===== src/rtl/acc_host_driver.sv =====
// acc_host_driver
//   Host-side sequencer for a byte-serial divide accelerator. A 16/16 division
//   job is accepted on the request handshake. Four operand bytes are streamed to
//   the accelerator, four result bytes are popped back, and the quotient and
//   remainder are presented on the response handshake. If the accelerator stays
//   idle for too long, the job is aborted and flagged with RespErr.
//
// Ports
//   clk, RstN                              clock; asynchronous active-low reset
//   ReqValid, ReqReady, Dividend, Divisor  job request handshake and operands
//   StartData, ReadyToAccept, BusDataIn    operand byte stream to the accelerator
//   OutBuffFull, ReceiveData, BusDataOut   result byte stream from the accelerator
//   RespValid, RespReady, Q, R, RespErr    result handshake, quotient, remainder,
//                                          timeout flag
module acc_host_driver #(
    parameter int TIMEOUT = 1023
) (
    input  logic        clk,
    input  logic        RstN,
    input  logic        ReqValid,
    output logic        ReqReady,
    input  logic [15:0] Dividend,
    input  logic [15:0] Divisor,
    output logic        StartData,
    input  logic        ReadyToAccept,
    output logic [7:0]  BusDataIn,
    input  logic        OutBuffFull,
    output logic        ReceiveData,
    input  logic [7:0]  BusDataOut,
    output logic        RespValid,
    input  logic        RespReady,
    output logic [15:0] Q,
    output logic [15:0] R,
    output logic        RespErr
);

    localparam int             CW   = (TIMEOUT < 1) ? 1 : $clog2(TIMEOUT + 1);
    localparam logic [CW-1:0]  TMAX = CW'(TIMEOUT);

    typedef enum logic [1:0] {
        IDLE = 2'd0,
        SEND = 2'd1,
        RECV = 2'd2,
        DONE = 2'd3
    } state_t;

    state_t         state, state_nxt;
    logic [15:0]    job_dd, job_dv;
    logic [1:0]     idx;
    logic [CW-1:0]  tcnt;
    logic [15:0]    q_val, r_val;
    logic           err_flag;
    logic           rd;

    logic           accept, send_xfer, recv_cap, last_byte, timed_out;

    assign accept    = (state == IDLE) && ReqValid;
    assign send_xfer = (state == SEND) && ReadyToAccept;
    // a result byte is taken in the cycle ReceiveData is high
    assign recv_cap  = (state == RECV) && rd;
    assign last_byte = (idx == 2'd3);
    // idle cycle with the counter already at the limit: abort at this edge
    assign timed_out = (((state == SEND) && !ReadyToAccept) ||
                        ((state == RECV) && !rd)) && (tcnt == TMAX);

    // ---------------------------------------------------------------- FSM
    always_ff @(posedge clk or negedge RstN) begin
        if (!RstN) state <= IDLE;
        else       state <= state_nxt;
    end

    always_comb begin
        state_nxt = state;
        case (state)
            IDLE: if (accept) state_nxt = SEND;
            SEND: begin
                if (send_xfer && last_byte) state_nxt = RECV;
                else if (timed_out)         state_nxt = DONE;
            end
            RECV: begin
                if (recv_cap && last_byte) state_nxt = DONE;
                else if (timed_out)        state_nxt = DONE;
            end
            DONE: if (RespReady) state_nxt = IDLE;
            default: state_nxt = IDLE;
        endcase
    end

    // ----------------------------------------------------------- datapath
    always_ff @(posedge clk or negedge RstN) begin
        if (!RstN) begin
            job_dd   <= '0;
            job_dv   <= '0;
            idx      <= '0;
            tcnt     <= '0;
            q_val    <= '0;
            r_val    <= '0;
            err_flag <= 1'b0;
            rd       <= 1'b0;
        end else begin
            rd <= 1'b0;
            case (state)
                IDLE: begin
                    if (accept) begin
                        job_dd   <= Dividend;
                        job_dv   <= Divisor;
                        idx      <= '0;
                        tcnt     <= '0;
                        q_val    <= '0;
                        r_val    <= '0;
                        err_flag <= 1'b0;
                    end
                end
                SEND: begin
                    if (send_xfer) begin
                        // 2-bit index wraps to 0 after the fourth byte
                        idx  <= idx + 2'd1;
                        tcnt <= '0;
                    end else if (timed_out) begin
                        tcnt     <= '0;
                        err_flag <= 1'b1;
                        q_val    <= '0;
                        r_val    <= '0;
                    end else begin
                        tcnt <= tcnt + CW'(1);
                    end
                end
                RECV: begin
                    // one-cycle pop, never back to back; suppressed when aborting
                    rd <= OutBuffFull && !rd && !timed_out;
                    if (recv_cap) begin
                        case (idx)
                            2'd0:    q_val[7:0]  <= BusDataOut;
                            2'd1:    q_val[15:8] <= BusDataOut;
                            2'd2:    r_val[7:0]  <= BusDataOut;
                            default: r_val[15:8] <= BusDataOut;
                        endcase
                        idx  <= idx + 2'd1;
                        tcnt <= '0;
                    end else if (timed_out) begin
                        // drop any partially collected result
                        tcnt     <= '0;
                        err_flag <= 1'b1;
                        q_val    <= '0;
                        r_val    <= '0;
                    end else begin
                        tcnt <= tcnt + CW'(1);
                    end
                end
                default: ;
            endcase
        end
    end

    // ------------------------------------------------------------ outputs
    always_comb begin
        BusDataIn = '0;
        if (state == SEND) begin
            case (idx)
                2'd0:    BusDataIn = job_dd[7:0];
                2'd1:    BusDataIn = job_dd[15:8];
                2'd2:    BusDataIn = job_dv[7:0];
                default: BusDataIn = job_dv[15:8];
            endcase
        end
    end

    assign ReqReady    = (state == IDLE);
    assign StartData   = (state == SEND);
    assign RespValid   = (state == DONE);
    assign ReceiveData = rd;
    assign Q           = q_val;
    assign R           = r_val;
    assign RespErr     = err_flag;

    // ---------------------------------------------------------- properties
    a_rd_single : assert property (@(posedge clk) disable iff (!RstN)
        ReceiveData |=> !ReceiveData);
    a_rd_not_in_send : assert property (@(posedge clk) disable iff (!RstN)
        StartData |-> !ReceiveData);
    a_resp_hold : assert property (@(posedge clk) disable iff (!RstN)
        (RespValid && !RespReady) |=> (RespValid && $stable(Q) && $stable(R) && $stable(RespErr)));

endmodule


===== config.mk =====
export PLATFORM = asap7
export DESIGN_NAME = acc_host_driver
export DESIGN_NICKNAME = d
export VERILOG_FILES = /design/src/rtl/acc_host_driver.sv
export SDC_FILE = /design/constraint.sdc
export NUM_CORES = 1
export LEC_CHECK = 0
export BUFFER_PORTS_ARGS = -buffer_cell BUFx3_ASAP7_75t_R
export CORE_MARGIN = 0.75
export CORE_UTILIZATION = 30
export CORNER = TC
export CTS_CLUSTER_DIAMETER = 30
export CTS_CLUSTER_SIZE = 28
export DETAILED_ROUTE_END_ITERATION = 10
export MAX_ROUTING_LAYER = M5
export SETUP_SLACK_MARGIN = 20.0
export SLEW_MARGIN = 40
export SYNTH_ARGS = -nofsm -noshare
export SYNTH_HDL_FRONTEND = slang
export SYNTH_SLANG_ARGS = --single-unit

===== constraint.sdc =====
# times in ps, capacitances in fF
create_clock -name clk -period 400 [get_ports clk]
set_clock_uncertainty 10 [all_clocks]
set_input_delay 40 -clock clk [delete_from_list [all_inputs] [get_ports clk]]
set_output_delay 40 -clock clk [all_outputs]
set_load 10 [all_outputs]

==> results of run 1 <==
## power by group
group / switching [mW] / total [mW] / leakage (nW) / internal (mW)
logic: 0.318 / 0.545 / 40.8 / 0.226
clock network: 0.0935 / 0.144 / 1.88 / 0.0507
registers: 0.0491 / 0.309 / 12.4 / 0.260
total: 0.461 / 0.998 / 55.1 / 0.537
## worst min-delay path: stages
cell                delay (ps)
BUFx2_ASAP7_75t_R           15
BUFx3_ASAP7_75t_R           19
AO32x1_ASAP7_75t_R          23
## registers in the layout, indices dropped and copies added (netlist names)
register,flops
tcnt,10
Q,16
idx,2
job_dd,16
RespErr,1
state,2
job_dv,16
ReceiveData,1
R,16
## kinds of logic after synthesis
logic type             Yosys count  share of synthesized area, %
AO/OA/AOI/OAI                  123                          23.6
XOR/XNOR                         1                         0.281
buffers and inverters           81                          7.54
flip-flops                      80                          53.2
other                            1                        0.0767
AND/OR/NAND/NOR                 97                          15.3
## routing by layer
metal	vias up	GRT usage, %
M5	0	1.88
M2	2537	15.9
M4	49	2.51
M1	1747	-
M7	-	-
M6	0	-
M3	261	13.9
## final cells by class
| cell class | instances | area share (%) |
|---|---|---|
| Clock buffer | 9 | 1.17 |
| Inverter | 58 | 3.24 |
| Timing Repair Buffer | 182 | 19.3 |
| Tie cell | 80 | 4.45 |
| Tap cell | 100 | 3.71 |
| Multi-Input combinational cell | 221 | 28.4 |
| Sequential cell | 80 | 38.5 |
| Clock inverter | 7 | 1.11 |
## final timing paths
| path | slack (ps) | start | cells past startpoint | endpoint |
|---|---|---|---|---|
| max reg2reg | 59 | state[0] | 5 | R[2] |
| min | 3 | BusDataOut[6] | 3 | R[6] |
| min in group asynchronous | 12 | RstN | 4 | state[1] |
| min reg2reg | 48 | RespErr | 1 | RespErr |
| max in group asynchronous | 338 | RstN | 4 | state[0] |
| max | 44 | state[0] | 4 | BusDataIn[0] |
## layout by cell type (no fill, tap or decap), types with 3 or more instances in the layout
cell type	synthesis	layout
AND3x1_ASAP7_75t_R	13	13
BUFx3_ASAP7_75t_R	0	93
DFFASRHQNx1_ASAP7_75t_R	80	80
AOI211x1_ASAP7_75t_R	3	3
AOI21x1_ASAP7_75t_R	4	4
OR3x1_ASAP7_75t_R	13	13
OR4x1_ASAP7_75t_R	5	5
OR2x2_ASAP7_75t_R	3	3
AO32x1_ASAP7_75t_R	33	33
AO21x1_ASAP7_75t_R	38	38
NOR2x1_ASAP7_75t_R	35	35
TIEHIx1_ASAP7_75t_R	1	80
OA211x2_ASAP7_75t_R	20	20
BUFx2_ASAP7_75t_R	22	85
OA21x2_ASAP7_75t_R	12	12
AND2x2_ASAP7_75t_R	4	4
NAND2x1_ASAP7_75t_R	21	21
BUFx4_ASAP7_75t_R	0	10
INVx1_ASAP7_75t_R	57	57
OAI21x1_ASAP7_75t_R	9	9
## timing repair
action,4_1_cts,5_1_grt
setup endpoints to repair,0,0
hold buffers,76,9
endpoints found under the hold margin,67,42
==> results.txt, run 1 <==
* Pwr per Cell Area: 12700 nW/um^2
- Share of the core filled with cells in the final layout: 42.3%
- Total inserted antenna cells: 0
- Dividing the detail-routed wire length by the instance count gives 1.76 um.
* Outcome: finished, final reports clean
- The share of synthesized area in the top cell type comes to 53.2%.
- TritonRoute pass-1 iters: 4
- Detailed-routing wirelength on M2: 495 um
- After detailed routing, the total wire length is 1300 um.
- After legalization and detailed placement, the total HPWL measured 897 um.
- The number of global-route vias before repair was 4381.
- Clk sink count: 80
- After detailed routing, the number of vias per cell comes to 6.23.
* Sequence of cells on the critical path: INVx2 -> AND2x2 -> OA21x2 -> BUFx3
- Setup violations remaining at the end of the flow were counted as 0.
- The post-route netlist has 37.7% of its cells at a drive strength greater than 1.
* Distinct cell type count of the synthesized netlist: 27
- In this run, CTS created clock tree buffers numbering 9.
- Total of flip-flops plus latches after synthesis: 80
- The count of cells in the finished layout, fillers not included, comes to 737.
- Number of placed I/O pins: 91
* Placeable Area: 186 sq um
* Total DRC errors in the routed layout: 0
- Placed cells: 634
- CTS tree: built
- Max Cap Violations: 0
* Measured slew at the worst slew-check pin: 180 ps
- Max stage delay cell, worst path: DFFASRHQNx1_ASAP7_75t_R
- After detailed routing, the M4 layer carries 123 um of wire.
- Sum of overflow across all layers after global routing: 0
- Predominant post-synthesis flop cell: DFFASRHQNx1_ASAP7_75t_R
- The first global-routing pass estimated 2070 um of wire.
- Max Root-Sink Buffers: 2
- Across all setup checks in the final design, the least slack found is 44.0 ps.
- Counting flops with an async set or reset pin after synthesis yields a share of 100%.
* Effective utilization at floorplan: 30.7%
- Sequential cells were found to cover 53.2% of the synthesized design area.
- Across all hold checks on the routed design, the worst slack comes to 3.32 ps.
- Final Power: 998 uW
- Average size of a mapped cell: 0.149 sq um
- Timing would allow up to 2.81 GHz.
* Number of buffers added on ports: 90
- Number of cells upsized or downsized after cts: 0
* Minimum clock period after layout: 356 ps
- Clock-pin slew was measured on the worst setup and hold paths at 29 ps.
- In the final timing run, aggregate negative setup slack is 0 ps.
- Max-slew headroom at the worst pin: 43.7%
- Setup repair after global routing missed its margin: no
* Synth top area cells: DFFASRHQNx1_ASAP7_75t_R 53%, AO32x1_ASAP7_75t_R 6.7%, AO21x1_ASAP7_75t_R 5.8%
* Area of the die: 234 sq um
- CP bufs+invs: 2
- Number of instances in the synthesized netlist: 383
- Path type of the worst min-delay path: in2reg
- In the detailed route, the total length drawn on M3 is 640 um.
* Worst-Skew Late Latency: 65 ps
- Of all nets on the critical path, the largest fanout is 11.
- In this design, the stage delay of the slowest critical-path cell is 97 ps.
* H-tree depth: 3
- Leading post-synthesis cells by instance count: 80 x DFFASRHQNx1_ASAP7_75t_R, 57 x INVx1_ASAP7_75t_R, 38 x AO21x1_ASAP7_75t_R
- Final ANT Viol Nets: 0
- At the placement stage, the worst setup path has a slack of 62.6 ps.
- The total count of hold-check failures in the final report came to 0.
* VDD IR-drop max: 3.56 mV
- Critical path's top delay family: flip-flops
- Area of all placed cells without fillers: 78.7 sq um
- Endpoint type of the worst setup path: primary output
- Uppermost layer routed: M5
- In this run the cell area measured after placement is 70.1 sq um.
- Largest net degree at the start of global routing: 81
- Post-synth top area cell: DFFASRHQNx1_ASAP7_75t_R
- After the first detailed-routing iteration, the DRC count stood at 141.
- The cell area that synthesis handed to floorplanning was 57.1 sq um.
* Max-slew violation count: 0
- Buffers added to address setup during post-CTS repair amount to 0.
- Layout area overhead: 37.9%
- Leak Pwr: 55.1 nW
- Startpoint type of the worst setup path: register
- Horiz. Die Dim: 15.3 um
- Area used by sequential logic in the layout: 30.3 sq um
- Critical Setup Path Class: reg2out
* Y dimension of the die: 15.3 um
* Fin nets: 678
- The floorplan has 50 rows.
- Total GRT Usage: 9.08%
* Worst endpoint required time: 350 ps
- Multi-input gate area in the final layout: 22.4 sq um
- Data arrival at the endpoint of the critical path: 306 ps
- The detailed router placed 4594 vias in this run.
- Root buf cell: BUFx4_ASAP7_75t_R
* Final RePlAce weighted congestion: 0.555
- Most common cell in the netlist: DFFASRHQNx1_ASAP7_75t_R
- Final Cycle Share: 89.0%
- For this run, the number of Yosys warnings is 1.
- Number of fillers in the final layout: 922
(Power assumes the default switching activity.)
==> run 2, diff against run 1 <==
--- a/config.mk
+++ b/config.mk
@@ -6,10 +6,11 @@
 export NUM_CORES = 1
 export LEC_CHECK = 0
 export BUFFER_PORTS_ARGS = -buffer_cell BUFx3_ASAP7_75t_R
+export CORE_ASPECT_RATIO = 0.6
 export CORE_MARGIN = 0.75
 export CORE_UTILIZATION = 30
 export CORNER = TC
-export CTS_CLUSTER_DIAMETER = 30
+export CTS_CLUSTER_DIAMETER = 40
 export CTS_CLUSTER_SIZE = 28
 export DETAILED_ROUTE_END_ITERATION = 10
 export MAX_ROUTING_LAYER = M5
@@ -18,3 +19,4 @@
 export SYNTH_ARGS = -nofsm -noshare
 export SYNTH_HDL_FRONTEND = slang
 export SYNTH_SLANG_ARGS = --single-unit
+export TNS_END_PERCENT = 5
==> run 2 against run 1 <==
Against the previous run: final area is 1.1% lower; worst setup slack worse by 9.3 ps; highest routed layer unchanged; clock power is 14% higher; critical path type unchanged; combinational power is 1% lower.
==> results.txt, run 2 (same netlist as run 1, synthesis figures left out) <==
- The critical path starts at idx[0].
- The number of antenna diodes in the final layout is 0.
- Derived from the worst setup path, the maximum achievable clock frequency is 2.74 GHz.
* Setup Total Neg Slack: 0 ps
* Area of the die: 235 sq um
- Relative to the synthesized area, the layout overhead comes to 36.5%.
* Amount of wire on M3 after detailed routing: 582 um
* Max Cap Violations: 0
* Horiz. Die Dim: 19.3 um
- Total GRT Usage: 9.30%
- Once layout is complete, the utilization of the core stands at 41.6%.
* Minimum clock period after layout: 365 ps
- Startpoint type of the worst setup path: register
- The critical path contains buffers and inverters numbering 2 combined.
- Critical Setup Path Class: reg2out
- Data arrival at the endpoint of the critical path: 315 ps
- RR Endpoint: R[3]
* Final-report hold violation count: 0
- Number of cells on the worst reg-to-reg path: 5
* Detailed placement HPWL: 964 um
- For the worst setup path, the data required time is 350 ps.
- The library cell used most frequently in the layout, excluding fill and tap cells, is BUFx3_ASAP7_75t_R.
- For this run, the detailed router's first-pass iteration total came to 4.
- In this run the register-to-register setup slack is 57 ps.
- In this run, the number of DRC markers left after iteration 0 of detailed routing was 122.
- Final Cycle Share: 91.3%
* Final Routed Wirelength: 1340 um
- CTS tree: built
- The count of final max-slew check failures is 0.
- Critical path's top delay family: compound AO/OA/AOI/OAI gates
- Largest net degree at the start of global routing: 66
* Final ANT Viol Nets: 0
- In the routed layout, each cell is associated on average with a via count of 6.51.
- Leak Pwr: 54.9 nW
* Number of buffers added on ports: 90
- VDD IR-drop max: 4.68 mV
* Via count: 4651
* Measured slew at the worst slew-check pin: 178 ps
- Measured against its own limit, the worst slew margin works out to 44.3%.
* Number of cells upsized or downsized after cts: 0
- In this design, the stage delay of the slowest critical-path cell is 83 ps.
* Setup repair after global routing missed its margin: no
* Startpoint of the worst-slack reg-to-reg timing path: state[0]
- Sum of M4 wire segment lengths after detailed routing: 141 um
- Max stage delay cell, worst path: DFFASRHQNx1_ASAP7_75t_R
- In the layout the commonest cells are 95 x BUFx3_ASAP7_75t_R, 84 x BUFx2_ASAP7_75t_R, 80 x DFFASRHQNx1_ASAP7_75t_R, 80 x TIEHIx1_ASAP7_75t_R, 57 x INVx1_ASAP7_75t_R.
- Effective utilization at floorplan: 30.5%
- Root buf cell: BUFx4_ASAP7_75t_R
- Clock transition at the registers of the reported paths: 27 ps
* Detailed-routing wirelength on M2: 571 um
- Setup violations remaining at the end of the flow were counted as 0.
- Path type of the worst min-delay path: in2async
- Y dimension of the die: 12.2 um
- TritonCTS Buffers: 9
- In this run the worst path has a maximum fanout of 12.
- Outcome: finished, final reports clean
- Dividing the detail-routed wire length by the instance count gives 1.87 um.
- Buffers added to address setup during post-CTS repair amount to 0.
- The number of global-route vias before repair was 4272.
- Number of cells on the critical path: 4
- Share of cells above drive strength 1: 37.6%
- The congestion estimate from routability-driven global placement came to 0.611.
* Max Root-Sink Buffers: 2
- Endpoint type of the worst setup path: primary output
* Fin nets: 677
- For this run the aggregate overflow at the end of global routing stands at 0.
* Placeable Area: 187 sq um
- Timing endpoint of the critical path: BusDataIn[6]
- For this design the top-level I/O count stands at 91.
- Traced cell by cell, the critical path runs through INVx1 -> OA211x2 -> OA21x2 -> BUFx3.
- For this run, design rule violations remaining after detail routing come to 0.
- Pwr per Cell Area: 13000 nW/um^2
- At the later pin of the worst-skew pair, clock insertion delay measures 66 ps.
- Clock tree synthesis found a total of 80 sinks.
- In this run the core area contains 39 standard-cell rows.
* Wire length of the first global-routing pass: 2140 um
- H-tree depth: 3
==> run 2: cell types whose count changed in the layout (fill, tap and decap cells not counted), sizes merged <==
cell and change:
BUF +1, INV -2
==> run 2: layout make-up <==
cell class / count / area (sq um)
inverters: 58 / 2.55
multi-input cells: 221 / 22.4
well taps: 78 / 2.27
clock inverters: 5 / 0.773
tie cells: 80 / 3.50
repair buffers: 181 / 14.7
clock buffers: 11 / 1.33
fillers: 941 / 109
flip-flops and latches: 80 / 30.3
==> run 2: tightest hold or removal path: stages <==
cell               delay (ps)
BUFx2_ASAP7_75t_R          13
BUFx2_ASAP7_75t_R          16
BUFx3_ASAP7_75t_R          41
==> run 2: metrics by stage <==
| stage | hold slack (ps) | worst slack (ps) | total power, mW | instances | area [sq um] |
|---|---|---|---|---|---|
| finish | 3.07 | 34.6 | 1.02 | 714 | 77.9 |
| CTS | 1.82 | 36.6 | 1.02 | 710 | 77.6 |
| detailed placement | 49.3 | 61.2 | 0.841 | 614 | 69.6 |
| global placement | 48.8 | 70.1 | 0.838 | 614 | 69.6 |
| global route | 0.603 | 24.5 | 1.05 | 714 | 77.9 |
| floorplan | 8.84 | 93.8 | 0.746 | 462 | 60.5 |
==> run 2: how the worst min path moves through the flow <==
stage	from	endpoint	slack, ps	depth (start not counted)
2_1_floorplan	RstN	Q[0]	9	0
3_3_place_gp	RespErr	RespErr	49	1
3_5_place_dp	OutBuffFull	ReceiveData	49	2
4_1_cts	BusDataOut[6]	R[14]	2	3
5_1_grt	BusDataOut[4]	Q[4]	0.6	3
6_report	RstN	job_dv[0]	3	3
==> run 2: metal layers <==
metal / global-route usage (%) / vias up / part of all wire, %
M5: 1.95 / 0 / 3.1
M4: 2.45 / 67 / 11
M6: - / 0 / 0
M3: 12.7 / 302 / 43
M7: - / - / 0
M1: - / 1745 / -
M2: 18.1 / 2537 / 43
==> run 2: power by group <==
group          switching [mW]  total [mW]  leakage (nW)  internal, mW
Sequential             0.0523       0.312          12.4         0.260
Combinational           0.314       0.539          40.1         0.225
Clock                  0.0936       0.164          2.40        0.0702
==> run 2: repair_timing <==
action,4_1_cts,5_1_grt
endpoints found under the setup margin,0,0
hold buffers,80,4
hold endpoints to repair,107,7
